Note: the PDK is modified. The flow below ran on ASAP7 with modified .lib files, in which the cells' delays, pin capacitances and power were randomly rescaled. The results are therefore not those of the original ASAP7. The other PDK files (.lef, .gds, wire RC) are unchanged.

## config.mk

```make
export PLATFORM = asap7
export DESIGN_NAME = ehl_reverse_pipe
export DESIGN_NICKNAME = d
export VERILOG_FILES = /design/src/rtl/ehl_reverse_pipe.sv
export SDC_FILE = /design/constraint.sdc
export NUM_CORES = 1
export LEC_CHECK = 0
export ABC_AREA = 1
export BUFFER_PORTS_ARGS = -buffer_cell BUFx2_ASAP7_75t_R
export CAP_MARGIN = 30
export CORE_MARGIN = 2
export CORE_UTILIZATION = 60
export CORNER = WC
export DETAILED_ROUTE_END_ITERATION = 6
export GPL_ROUTABILITY_DRIVEN = 0
export PLACE_DENSITY = 0.86
export SETUP_SLACK_MARGIN = 10.0
export SKIP_CTS_REPAIR_TIMING = 1
export SYNTH_ARGS = -nofsm -noshare
export SYNTH_HDL_FRONTEND = slang
export SYNTH_SLANG_ARGS = --single-unit
export WC_NLDM_LIB_FILES = /design/modified/asap7sc7p5t_AO_RVT_SS_nldm_211120.lib /design/modified/asap7sc7p5t_INVBUF_RVT_SS_nldm_220122.lib /design/modified/asap7sc7p5t_OA_RVT_SS_nldm_211120.lib /design/modified/asap7sc7p5t_SIMPLE_RVT_SS_nldm_211120.lib /design/modified/asap7sc7p5t_SEQ_RVT_SS_nldm_220123.lib
```

## constraint.sdc

```tcl
# times in ps, capacitances in fF
create_clock -name clk -period 481 [get_ports clk]
set_clock_uncertainty 10 [all_clocks]
set_input_delay 72.15 -clock clk [delete_from_list [all_inputs] [get_ports clk]]
set_output_delay 72.15 -clock clk [all_outputs]
set_load 3 [all_outputs]
```

## src/rtl/ehl_reverse_pipe.sv

```systemverilog
// Valid/ready bit and group permutation stage.
// The beat is permuted on entry and then held in an output register backed by one skid entry.
module ehl_reverse_pipe #(
  parameter int WIDTH = 32,
  parameter int GROUP = 8
) (
  input  logic             clk,
  input  logic             reset_n,
  input  logic             clr,
  input  logic             in_valid,
  output logic             in_ready,
  input  logic [1:0]       in_mode,
  input  logic [WIDTH-1:0] in_data,
  output logic             out_valid,
  input  logic             out_ready,
  output logic [WIDTH-1:0] out_data
);

  localparam int N = WIDTH / GROUP;

  function automatic logic [WIDTH-1:0] permute(input logic [WIDTH-1:0] d,
                                               input logic [1:0]       mode);
    logic [WIDTH-1:0] r;
    r = d;
    case (mode)
      2'd1: begin
        for (int i = 0; i < WIDTH; i++) r[i] = d[WIDTH-1-i];
      end
      2'd2: begin
        for (int g = 0; g < N; g++)
          for (int b = 0; b < GROUP; b++)
            r[g*GROUP+b] = d[(N-1-g)*GROUP+b];
      end
      2'd3: begin
        for (int g = 0; g < N; g++)
          for (int b = 0; b < GROUP; b++)
            r[g*GROUP+b] = d[g*GROUP+GROUP-1-b];
      end
      default: r = d;
    endcase
    return r;
  endfunction

  logic [WIDTH-1:0] result_p0;
  logic [WIDTH-1:0] skid_data;
  logic             skid_valid;
  logic             accept;
  logic             transfer;

  // Stage p0: combinational permutation of the incoming beat
  assign result_p0 = permute(in_data, in_mode);

  // in_ready comes straight off the skid flop, so out_ready never reaches it combinationally
  assign in_ready = ~skid_valid;
  assign accept   = in_valid & in_ready;
  assign transfer = out_valid & out_ready;

  // Stage p1: output register with skid backup
  always_ff @(posedge clk or negedge reset_n) begin
    if (!reset_n) begin
      out_valid  <= 1'b0;
      skid_valid <= 1'b0;
      out_data   <= '0;
      skid_data  <= '0;
    end else if (clr) begin
      out_valid  <= 1'b0;
      skid_valid <= 1'b0;
    end else if (skid_valid && transfer) begin
      out_data   <= skid_data;
      out_valid  <= 1'b1;
      skid_valid <= 1'b0;
    end else if (accept && (!out_valid || transfer)) begin
      out_data  <= result_p0;
      out_valid <= 1'b1;
    end else if (accept) begin
      skid_data  <= result_p0;
      skid_valid <= 1'b1;
    end else if (transfer) begin
      out_valid <= 1'b0;
    end
  end

endmodule
```

## asap7_excerpts/config.mk

```make
# Some lines of asap7/config.mk
# A value set with ?= is a default, which the design's own settings replace.
export DONT_USE_CELLS          = *x1p*_ASAP7* *xp*_ASAP7*
export DONT_USE_CELLS          += SDF* ICG*
export IO_PLACER_H             ?= M4
export IO_PLACER_V             ?= M5
export PLACE_DENSITY ?= 0.60
export MIN_ROUTING_LAYER       ?= M2
export MIN_CLK_ROUTING_LAYER   ?= M4
export MAX_ROUTING_LAYER       ?= M7
```

## asap7_excerpts/tech.lef

```lef
# Some lines of asap7/lef/asap7_tech_1x_201209.lef
LAYER M1
  TYPE ROUTING ;
  DIRECTION VERTICAL ;
  PITCH 0.036 ;
  WIDTH 0.018 ;
END M1
LAYER M2
  TYPE ROUTING ;
  DIRECTION HORIZONTAL ;
  WIDTH 0.018 ;
  PITCH 0.045 0.036 ;
END M2
LAYER M3
  TYPE ROUTING ;
  DIRECTION VERTICAL ;
  PITCH 0.036 ;
  WIDTH 0.018 ;
END M3
LAYER M4
  TYPE ROUTING ;
  DIRECTION HORIZONTAL ;
  PITCH 0.048 ;
  WIDTH 0.024 ;
END M4
LAYER M5
  TYPE ROUTING ;
  DIRECTION VERTICAL ;
  PITCH 0.048 ;
  WIDTH 0.024 ;
END M5
LAYER M6
  TYPE ROUTING ;
  DIRECTION HORIZONTAL ;
  PITCH 0.064 ;
  WIDTH 0.032 ;
END M6
LAYER M7
  TYPE ROUTING ;
  DIRECTION VERTICAL ;
  PITCH 0.064 ;
  WIDTH 0.032 ;
  TYPE ROUTING ;
  DIRECTION VERTICAL ;
END M7
# Some lines of asap7/lef/asap7sc7p5t_28_R_1x_220121a.lef
SITE asap7sc7p5t
  CLASS CORE ;
  SIZE 0.054 BY 0.270 ;
END asap7sc7p5t
```

## asap7_excerpts/setRC.tcl

```tcl
# Some lines of asap7/setRC.tcl
# Resistance in kohm and capacitance in fF, per um of wire. Final timing uses extracted values instead.
set_layer_rc -layer M2 -resistance 4.62311E-02 -capacitance 1.84542E-01
set_layer_rc -layer M3 -resistance 3.63251E-02 -capacitance 1.53955E-01
set_layer_rc -layer M4 -resistance 2.03083E-02 -capacitance 1.89434E-01
set_layer_rc -layer M5 -resistance 1.93005E-02 -capacitance 1.71593E-01
set_layer_rc -layer M6 -resistance 1.18619E-02 -capacitance 1.76146E-01
set_layer_rc -layer M7 -resistance 1.25311E-02 -capacitance 1.47030E-01
set_wire_rc -signal -resistance 3.23151E-02 -capacitance 1.73323E-01
set_wire_rc -clock -resistance 5.13971E-02 -capacitance 1.44549E-01
```

## asap7_excerpts/modified/cells.lib

```liberty
/* modified .lib (not the original values) */
/* An excerpt, not the whole library; the values are the modified ones that the flow read. It holds,
   for a selection of cell families, the type with the most instances after synthesis. It also
   covers part of the worst setup path after layout. Delay tables are given for some arcs of that
   path, cut to the rows and columns near its slews and loads. Further tables are examples, with
   their first few index points only. Units and nominal conditions, the same in each file, are given
   once. Other cells, attributes and tables are omitted. */
/* /design/modified/asap7sc7p5t_AO_RVT_SS_nldm_211120.lib (modified) */
library (asap7sc7p5t_AO_RVT_SS_nldm_211120) {
  delay_model : table_lookup;
  capacitive_load_unit (1,ff);
  leakage_power_unit : "1pW";
  time_unit : "1ps";
  voltage_unit : "1V";
  input_threshold_pct_fall : 50;
  input_threshold_pct_rise : 50;
  nom_voltage : 0.63;
  output_threshold_pct_fall : 50;
  output_threshold_pct_rise : 50;
  slew_lower_threshold_pct_fall : 10;
  slew_lower_threshold_pct_rise : 10;
  slew_upper_threshold_pct_fall : 90;
  slew_upper_threshold_pct_rise : 90;
  lu_table_template (delay_template_7x7_x1) {
    variable_1 : input_net_transition;
    variable_2 : total_output_net_capacitance;
  }
  cell (AOI211x1_ASAP7_75t_R) {
    area : 0.17496;
    leakage_power () {
      value : 1385.25;
    }
    pin (Y) {
      direction : output;
      function : "(!A1 * !B * !C) + (!A2 * !B * !C)";
      max_capacitance : 46.08;
      timing () {
        related_pin : "A1";
        timing_sense : negative_unate;
        timing_type : combinational;
        cell_rise (delay_template_7x7_x1) {
          index_1 ("5, 10, 20");
          index_2 ("0.72, 1.44");
          values ( \
            "19.8364, 26.7623", \
            "21.2422, 28.1736", \
            "23.4765, 30.4513" \
          );
        }
      }
    }
    pin (A1) {
      direction : input;
      capacitance : 0.661836;
    }
    pin (A2) {
      direction : input;
      capacitance : 0.73329;
    }
    pin (B) {
      direction : input;
      capacitance : 0.713501;
    }
    pin (C) {
      direction : input;
      capacitance : 0.786836;
    }
  }
}
/* /design/modified/asap7sc7p5t_INVBUF_RVT_SS_nldm_220122.lib (modified) */
library (asap7sc7p5t_INVBUF_RVT_SS_nldm_211120) {
  lu_table_template (delay_template_7x7_x1) {
    variable_1 : input_net_transition;
    variable_2 : total_output_net_capacitance;
  }
  cell (BUFx2_ASAP7_75t_R) {
    area : 0.0729;
    leakage_power () {
      value : 2583.68;
    }
    pin (Y) {
      direction : output;
      function : "A";
      max_capacitance : 92.16;
    }
    pin (A) {
      direction : input;
      capacitance : 0.52676;
    }
  }
  cell (BUFx5_ASAP7_75t_R) {
    area : 0.11664;
    pin (Y) {
      direction : output;
      function : "A";
      max_capacitance : 184.32;
      timing () {
        related_pin : "A";
        timing_sense : positive_unate;
        timing_type : combinational;
        cell_rise (delay_template_7x7_x1) {
          index_1 ("40, 80, 160, 320");
          index_2 ("23.04, 46.08");
          values ( \
            "38.9516, 55.8092", \
            "46.0309, 62.7738", \
            "55.9131, 72.6947", \
            "69.711, 86.5306" \
          );
        }
      }
    }
    pin (A) {
      direction : input;
      capacitance : 0.611015;
    }
  }
  cell (INVx1_ASAP7_75t_R) {
    area : 0.04374;
    leakage_power () {
      value : 601.084;
    }
    pin (Y) {
      direction : output;
      function : "!A";
      max_capacitance : 46.08;
      timing () {
        related_pin : "A";
        timing_sense : negative_unate;
        timing_type : combinational;
        cell_rise (delay_template_7x7_x1) {
          index_1 ("5, 10");
          index_2 ("0.72, 1.44, 2.88");
          values ( \
            "5.46482, 8.04282, 13.1333", \
            "6.43803, 9.03381, 14.1301" \
          );
        }
      }
    }
    pin (A) {
      direction : input;
      capacitance : 0.630855;
    }
  }
}
/* /design/modified/asap7sc7p5t_OA_RVT_SS_nldm_211120.lib (modified) */
library (asap7sc7p5t_OA_RVT_SS_nldm_211120) {
  lu_table_template (delay_template_7x7_x1) {
    variable_1 : input_net_transition;
    variable_2 : total_output_net_capacitance;
  }
  power_lut_template (power_template_7x7_x1) {
    variable_1 : input_transition_time;
    variable_2 : total_output_net_capacitance;
  }
  cell (OAI21x1_ASAP7_75t_R) {
    area : 0.11664;
    leakage_power () {
      value : 2061.95;
    }
    pin (Y) {
      direction : output;
      function : "(!A1 * !A2) + (!B)";
      max_capacitance : 46.08;
      timing () {
        related_pin : "A2";
        timing_sense : negative_unate;
        timing_type : combinational;
        cell_rise (delay_template_7x7_x1) {
          index_1 ("20, 40");
          index_2 ("0.72, 1.44");
          values ( \
            "13.05, 16.2551", \
            "15.881, 19.5057" \
          );
        }
      }
      internal_power () {
        related_pin : "B";
        when : "(!A1 * A2)";
        rise_power (power_template_7x7_x1) {
          index_1 ("5, 10, 20");
          index_2 ("0.72, 1.44, 2.88");
          values ( \
            "0.184822, 0.187135, 0.189164", \
            "0.181537, 0.183845, 0.187116", \
            "0.177107, 0.180215, 0.182395" \
          );
        }
      }
    }
    pin (A1) {
      direction : input;
      capacitance : 1.05909;
    }
    pin (A2) {
      direction : input;
      capacitance : 0.900598;
    }
    pin (B) {
      direction : input;
      capacitance : 1.20259;
    }
  }
}
/* /design/modified/asap7sc7p5t_SIMPLE_RVT_SS_nldm_211120.lib (modified) */
library (asap7sc7p5t_SIMPLE_RVT_SS_nldm_211120) {
  lu_table_template (delay_template_7x7_x1) {
    variable_1 : input_net_transition;
    variable_2 : total_output_net_capacitance;
  }
  power_lut_template (power_template_7x7_x1) {
    variable_1 : input_transition_time;
    variable_2 : total_output_net_capacitance;
  }
  cell (AND2x2_ASAP7_75t_R) {
    area : 0.08748;
    leakage_power () {
      value : 3184.43;
    }
    pin (Y) {
      direction : output;
      function : "(A * B)";
      max_capacitance : 92.16;
      timing () {
        related_pin : "B";
        timing_sense : positive_unate;
        timing_type : combinational;
        cell_rise (delay_template_7x7_x1) {
          index_1 ("20, 40, 80");
          index_2 ("11.52, 23.04");
          values ( \
            "48.5382, 75.2479", \
            "53.0292, 79.7674", \
            "59.9809, 86.688" \
          );
        }
      }
    }
    pin (A) {
      direction : input;
      capacitance : 0.460921;
    }
    pin (B) {
      direction : input;
      capacitance : 0.5051;
    }
  }
  cell (NAND2x1_ASAP7_75t_R) {
    area : 0.08748;
    leakage_power () {
      value : 1019.9;
    }
    pin (Y) {
      direction : output;
      function : "(!A) + (!B)";
      max_capacitance : 46.08;
      timing () {
        related_pin : "A";
        timing_sense : negative_unate;
        timing_type : combinational;
        cell_rise (delay_template_7x7_x1) {
          index_1 ("5, 10");
          index_2 ("0.72, 1.44, 2.88");
          values ( \
            "10.7183, 14.1169, 20.771", \
            "11.8956, 15.3234, 22.0051" \
          );
        }
      }
      internal_power () {
        related_pin : "B";
        rise_power (power_template_7x7_x1) {
          index_1 ("5, 10");
          index_2 ("0.72, 1.44, 2.88");
          values ( \
            "0.113029, 0.116564, 0.119136", \
            "0.108387, 0.112813, 0.115879" \
          );
        }
      }
    }
    pin (A) {
      direction : input;
      capacitance : 1.03589;
    }
    pin (B) {
      direction : input;
      capacitance : 1.03538;
    }
  }
  cell (NOR2x1_ASAP7_75t_R) {
    area : 0.08748;
    leakage_power () {
      value : 1609.51;
    }
    pin (Y) {
      direction : output;
      function : "(!A * !B)";
      max_capacitance : 46.08;
    }
    pin (A) {
      direction : input;
      capacitance : 0.874391;
    }
    pin (B) {
      direction : input;
      capacitance : 0.888758;
    }
  }
  cell (NOR3x1_ASAP7_75t_R) {
    area : 0.16038;
    pin (Y) {
      direction : output;
      function : "(!A * !B * !C)";
      max_capacitance : 46.08;
      timing () {
        related_pin : "C";
        timing_sense : negative_unate;
        timing_type : combinational;
        cell_fall (delay_template_7x7_x1) {
          index_1 ("40, 80, 160");
          index_2 ("0.72, 1.44");
          values ( \
            "20.2878, 23.1383", \
            "28.1861, 32.1034", \
            "39.7383, 45.1017" \
          );
        }
      }
    }
    pin (A) {
      direction : input;
      capacitance : 1.15008;
    }
    pin (B) {
      direction : input;
      capacitance : 1.11484;
    }
    pin (C) {
      direction : input;
      capacitance : 1.07288;
    }
  }
  cell (OR2x2_ASAP7_75t_R) {
    area : 0.08748;
    leakage_power () {
      value : 1631.13;
    }
    pin (Y) {
      direction : output;
      function : "(A) + (B)";
      max_capacitance : 92.16;
      timing () {
        related_pin : "A";
        timing_sense : positive_unate;
        timing_type : combinational;
        cell_rise (delay_template_7x7_x1) {
          index_1 ("5, 10");
          index_2 ("1.44, 2.88");
          values ( \
            "22.2639, 26.7926", \
            "23.8711, 28.3955" \
          );
        }
      }
    }
    pin (A) {
      direction : input;
      capacitance : 0.543989;
    }
    pin (B) {
      direction : input;
      capacitance : 0.559844;
    }
  }
  cell (TIEHIx1_ASAP7_75t_R) {
    area : 0.04374;
    leakage_power () {
      value : 1.00438;
    }
    pin (H) {
      direction : output;
      function : "1";
    }
  }
}
/* /design/modified/asap7sc7p5t_SEQ_RVT_SS_nldm_220123.lib (modified) */
library (asap7sc7p5t_SEQ_RVT_SS_nldm_220123) {
  lu_table_template (delay_template_7x7) {
    variable_1 : input_net_transition;
    variable_2 : total_output_net_capacitance;
  }
  power_lut_template (passive_power_template_7x1) {
    variable_1 : input_transition_time;
  }
  cell (DFFASRHQNx1_ASAP7_75t_R) {
    area : 0.37908;
    leakage_power () {
      value : 4244.65;
    }
    pin (QN) {
      direction : output;
      function : "IQN";
      max_capacitance : 46.08;
      timing () {
        related_pin : "CLK";
        timing_sense : non_unate;
        timing_type : rising_edge;
        cell_fall (delay_template_7x7) {
          index_1 ("10, 20");
          index_2 ("1.44, 2.88, 5.76");
          values ( \
            "73.2413, 84.6, 101.029", \
            "76.1838, 87.5464, 103.982" \
          );
        }
      }
    }
    pin (CLK) {
      direction : input;
      capacitance : 0.468701;
      internal_power () {
        when : "(!D * !RESETN * !SETN * !QN)";
        rise_power (passive_power_template_7x1) {
          index_1 ("5, 10, 20");
          values ( \
            "0.180428, 0.179092, 0.176975" \
          );
        }
      }
    }
    pin (D) {
      direction : input;
      capacitance : 0.570036;
    }
    pin (RESETN) {
      direction : input;
      capacitance : 0.760347;
    }
    pin (SETN) {
      direction : input;
      capacitance : 1.10852;
    }
    ff (IQN,IQNN) {
      clear : "!SETN";
      clocked_on : "CLK";
      next_state : "!D";
      preset : "!RESETN";
    }
  }
}
```

The following results are with the modified .lib, not the original.
Word level (Yosys, flattened, before mapping)
Cells that the tools add are included.
{ "word_totals": {"in_bits": 39, "output_inout_bits": 34, "regBits": 66, "word_cells": 38} }
{ "op_classes": {"eq_ne": 5, "n_bitwise": 6, "mux": 12, "n_reduce_logical": 11} }
{ "op_table": {"columns": ["op", "count"], "rows": [
  ["32-bit case mux with 3 select lines", 1],
  ["32-bit 2-to-1 mux", 2],
  ["1-bit 2-to-1 mux", 9],
  ["2-bit AND reduction", 3],
  ["2-bit equality test (second input constant)", 2],
  ["4-bit by 2-bit inequality test with 1-bit output (second input constant)", 1],
  ["1-bit inverter", 4],
  ["4-bit AND reduction", 1],
  ["4-bit nonzero test", 1],
  ["3-bit inequality test (second input constant)", 1],
  ["3-bit nonzero test", 1],
  ["1-bit bitwise AND", 2],
  ["2-bit by 1-bit equality test with 1-bit output (second input constant)", 1],
  ["1-bit logical AND", 2],
  ["2-bit nonzero test", 1],
  ["1-bit logical NOT", 1],
  ["1-bit logical OR", 1]
]} }

Depth between registers and ports, before layout
{ "logic_depth": {"word_depth": 6, "ltp_mapped": 7, "depth_no_buf": 5} }

Worst setup path after synthesis
No wires, ideal clock.
{ "synth_path": {"kind": "reg-to-reg", "startpoint": "reg skid_valid", "endpoint": "reg out_data[15]", "setup_ps": 27.7, "slack_ps": 205.0, "path_stages_with_launch": 8, "required_ps": 443.3, "path_buffers": 2, "period_less_slack_ps": 276.0, "t_arrival_ps": 238.3, "cell_sequence": "DFFASRHQNx1 -> NOR2x1 -> AND2x2 -> BUFx3 -> BUFx2 -> NAND2x1 -> NAND2x2 -> OAI21x1"} }
{ "synth_between": {"elab_chain_len": 5, "elab_cells_between_ends": 7, "classes_between": "mux (1); bitwise (2); reduce/logical (4)"} }
{ "synth_lines": {"columns": ["element", "line", "text"], "rows": [
  ["start, declared", "46", "logic skid_valid;"],
  ["start signal, assigned", "62", "skid_valid <= 1'b0;"],
  ["start signal, assigned", "67", "skid_valid <= 1'b0;"],
  ["start signal, assigned", "71", "skid_valid <= 1'b0;"],
  ["1-bit inverter", "54", "assign in_ready = ~skid_valid;"],
  ["1-bit bitwise AND", "55", "assign accept = in_valid & in_ready;"],
  ["1-bit logical AND", "72", "end else if (accept && (!out_valid || transfer)) begin"],
  ["2-bit nonzero test (no source line)", null, null],
  ["2-bit AND reduction (no source line)", null, null],
  ["end signal, assigned", "69", "out_data <= skid_data;"],
  ["end signal, assigned", "73", "out_data <= result_p0;"],
  ["end, declared", "16", "output logic [WIDTH-1:0] out_data"]
]} }
Several ways; a longest one is shown, not always the timed one.
A chain may end at the register's enable or synchronous reset.

Final worst setup path
{ "layout_path": {"startpoint": "reg out_valid", "endpoint": "reg out_data[20]"} }
{ "layout_between": {"elab_chain_len": 5, "elab_cells_between_ends": 8, "classes_between": "mux (1); bitwise (1); reduce/logical (6)"} }
{ "layout_lines": {"columns": ["element", "line", "text"], "rows": [
  ["start, declared", "14", "output logic out_valid,"],
  ["start signal, assigned", "61", "out_valid <= 1'b0;"],
  ["start signal, assigned", "66", "out_valid <= 1'b0;"],
  ["start signal, assigned", "70", "out_valid <= 1'b1;"],
  ["1-bit bitwise AND / 1-bit logical NOT (equally long branches)", "56, 72", null],
  ["1-bit logical OR", "72", null],
  ["1-bit logical AND", "72", null],
  ["2-bit nonzero test (no source line)", null, null],
  ["2-bit AND reduction (no source line)", null, null]
]} }
Several ways; a longest one is shown, not always the timed one.

Cells and area after synthesis, for the excerpt's cell types
{ "synth_cell_usage": {"columns": ["cell_type", "count", "area_um2"], "rows": [
  ["OAI21x1", 129, 15.047],
  ["NAND2x1", 106, 9.273],
  ["INVx1", 100, 4.374],
  ["DFFASRHQNx1", 66, 25.019],
  ["NOR2x1", 33, 2.887],
  ["NOR3x1", 32, 5.132],
  ["BUFx2", 27, 1.968],
  ["AND2x2", 2, 0.175],
  ["AOI211x1", 1, 0.175],
  ["OR2x2", 1, 0.087],
  ["TIEHIx1", 1, 0.044],
  ["other types (7)", 142, 21.724],
  ["all cells", 640, 85.905]
]} }

Slew, load and delay along the final worst setup path
Loads are pin plus wire capacitance. Wire resistance can move a delay away from a plain table lookup.
{ "layout_path_start": {"kind": "reg-to-reg", "launch_clk_at_ps": 49.3} }
{ "layout_arcs": {"columns": ["cell_type", "arc", "edges", "input_wire_delay_ps", "in_slew_ps", "fanout", "output_load_fF", "arc_delay_ps"], "rows": [
  ["DFFASRHQNx1", "CLK -> QN", "rise -> fall", 0.0, 18.4, 3, 3.72, 91.7],
  ["NOR2x1", "B -> Y", "fall -> rise", 0.3, 56.0, 2, 1.84, 23.3],
  ["AND2x2", "B -> Y", "rise -> rise", 0.1, 30.7, 18, 20.42, 69.2],
  ["BUFx5", "A -> Y", "rise -> rise", 5.6, 117.4, 26, 32.40, 52.4],
  ["NOR3x1", "C -> Y", "rise -> fall", 13.3, 73.7, 1, 0.97, 28.2],
  ["OAI21x1", "A2 -> Y", "fall -> rise", 0.1, 26.3, 1, 0.65, 13.6]
]} }
{ "layout_path_end": {"t_arrival_ps": 347.0, "required_ps": 494.0, "slack_ps": 147.0} }

The following results are with the modified .lib, not the original.
==> results.toml <==
[outcome]
status = "complete, no violations"

[synthesis]
yosysTopAreaCell = "DFFASRHQNx1"
avgSynthCellArea_um2 = 0.134
synth-warning-count = 1
synth-seq-cells = 66
syn-cell-area_um2 = 85.9
ys_top_cells_by_area = "DFFASRHQNx1, OAI21x1, NAND3x1, NAND2x1, NAND2x2"
synth_top_area_share_pct = 29.1
ys_types = 18
ys_seq_area_share_pct = 29.1
synthCells = 640

[setup_path]
max_stage_delay_ps = 92
rrSetupSlack_ps = 147
crit_required_ps = 494
cp_max_fo = 26
endpoint_kind = "flop"
crit_start = "out_valid$_DFFE_PN0P_"
critical_path_arrival_ps = 347
start_kind = "flop"
worst-setup-path-type = "reg2reg"
cp_cell_sequence = "NOR2x1 > AND2x2 > BUFx5 > NOR3x1 > OAI21x1"
crit_path_top_delay_cell = "DFFASRHQNx1"
reg2reg_from = "out_valid$_DFFE_PN0P_"
r2r-end = "out_data[20]$_DFFE_PN0P_"
reg2reg_depth = 5

[die]
fp.coreArea_um2 = 138
ios = 73
die_y_um = 16.0
start_util_pct = 62.3
die_area_um2 = 255
die_x_um = 16.0
rows = 43

[drt]
avgViaCountPerCell = 6.74
wl_m3_um = 860
top_layer_used = "M5"
wl_m2_um = 594
drt_iter0_markers = 85
route.m4.wl_um = 177
via_count = 5707
drt_wl_total_mm = 1.70
antenna_left = 0
first_pass_iters = 3
drc_errors = 0
wl_per_cell_um = 2.01

[layout]
num-fill-cells = 721
drive_gt1_share_pct = 21.6
final_common_cell = "OAI21x1"
diodes = 0
final_cell_mix = "OAI21x1, NAND2x1, INVx1"
syn_to_final_growth_pct = 10.1
nNetsFinal = 798

[timing]
slew_headroom_pct = 39.9
rsz0062_at_grt = "false"
setup_viol = 0
worst_pin_slew_ps = 192
drv_slew = 0
setup_tns_ps = 0
whs_ps = 20.1
hold_violations = 0
max_clock_freq_mhz = 2990
fin_crit_sh_pct = 69.4
period_needed_ps = 334

[pwr]
max-vdd-ir-drop_v = 0.00192
p_switching_mw = 0.187
clockPowerShare_pct = 20.1
p_per_area_nw_per_um2 = 4390
p_int_mw = 0.227
combPwrFrac_pct = 45.7
swShare_pct = 45.2
power_frac_seq_pct = 34.2
leakage_nw = 866
fin_total_pwr_mw = 0.415

[global_routing]
grt_max_degree = 65
grt_pass1_wl_mm = 2.76
grt-ovfl-total = 0
grt_use_total_pct = 8.18
grt_pass1_vias = 5497

[clock_tree]
clk_pin_slew_ps = 19
tritoncts = "done"
numCtsBuffers = 9
root_buffer = "BUFx4"
htree_levels = 3
clockBufferDepth = 2
clock_latency_ps = 49
cts.sink_count = 66

[flow_run]
cap_violations = 0

[worst_hold_path]
worstHoldStart = "clr"
worstHoldEndpoint = "skid_valid$_DFFE_PN0P_"
min_path_cells = 2
min_path_type = "in2reg"

[placed_design]
io_buffers = 72
dp.final_hpwl_mm = 1.26
-- layout make-up --
class	instances	area (um^2)	share of cell area, %
inverter	101	4.43	4.68
sequential	66	25.0	26.4
tie	66	2.89	3.05
multi-input combinational	429	51.9	54.9
clock buffer	12	1.14	1.20
clock inverter	1	0.0583	0.0616
timing repair buffer	86	6.65	7.03
tap	86	2.51	2.65
-- registers in the layout (all words and copies together) (netlist names) --
signal,count
skid_valid,1
skid_data,32
out_valid,1
out_data,32
-- synth_stat cells, drive strengths merged --
master     instances
NAND3             64
AOI211             1
OR2                1
AND2               2
INV              101
NOR3              32
TIEHI              1
NOR2              36
NAND2            164
OAI21            129
BUF               43
DFFASRHQN         66
-- how the worst max path moves through the flow --
stage                                     endpoint  slack [ps]  cells past startpoint
after detailed placement  out_data[21]$_DFFE_PN0P_         141                      7
after CTS                 out_data[12]$_DFFE_PN0P_         155                      5
after global routing      out_data[10]$_DFFE_PN0P_         145                      5
final                     out_data[20]$_DFFE_PN0P_         147                      5
after global placement    out_data[13]$_DFFE_PN0P_         146                      7
after floorplan           out_data[15]$_DFFE_PN0P_         205                      7
-- logic make-up after synthesis --
group	share of synthesized area, %
other cells	0.0509
flops	29.1
simple gates	42.7
buf+inv	10.4
compound gates	17.7
-- power by group through the flow --
| stage | combinational, mW | clock, mW | sequential, mW |
|---|---|---|---|
| CTS | 0.191 | 0.0842 | 0.142 |
| finish | 0.190 | 0.0833 | 0.142 |
| floorplan | 0.151 | 0 | 0.142 |
| global placement | 0.187 | 0 | 0.143 |
| detailed placement | 0.191 | 0 | 0.144 |
| global route | 0.200 | 0.0892 | 0.144 |
-- per-layer routing --
metal	GRT usage, %	up-vias
M4	2.88	51
M2	17.5	3197
M1	-	2174
M5	2.94	0
M6	0	0
M7	0	-
M3	16.6	285
-- stage by stage --
stage	utilization (%)	cells	cell area, um^2	setup WS (ps)
finish	68.6	847	94.6	147
detailed placement	67.7	834	93.4	141
CTS	68.6	847	94.6	155
global placement	67.7	834	93.4	146
floorplan	-	705	88.7	205
global route	68.6	847	94.6	145
-- critical path, delay by kind of cell, from the launching register on --
| family | cells | cell delay [ps] |
|---|---|---|
| compound gates | 1 | 14 |
| buf+inv | 1 | 52 |
| flops | 1 | 92 |
| simple gates | 3 | 121 |
Note: power is estimated with default switching activity, not from simulation.
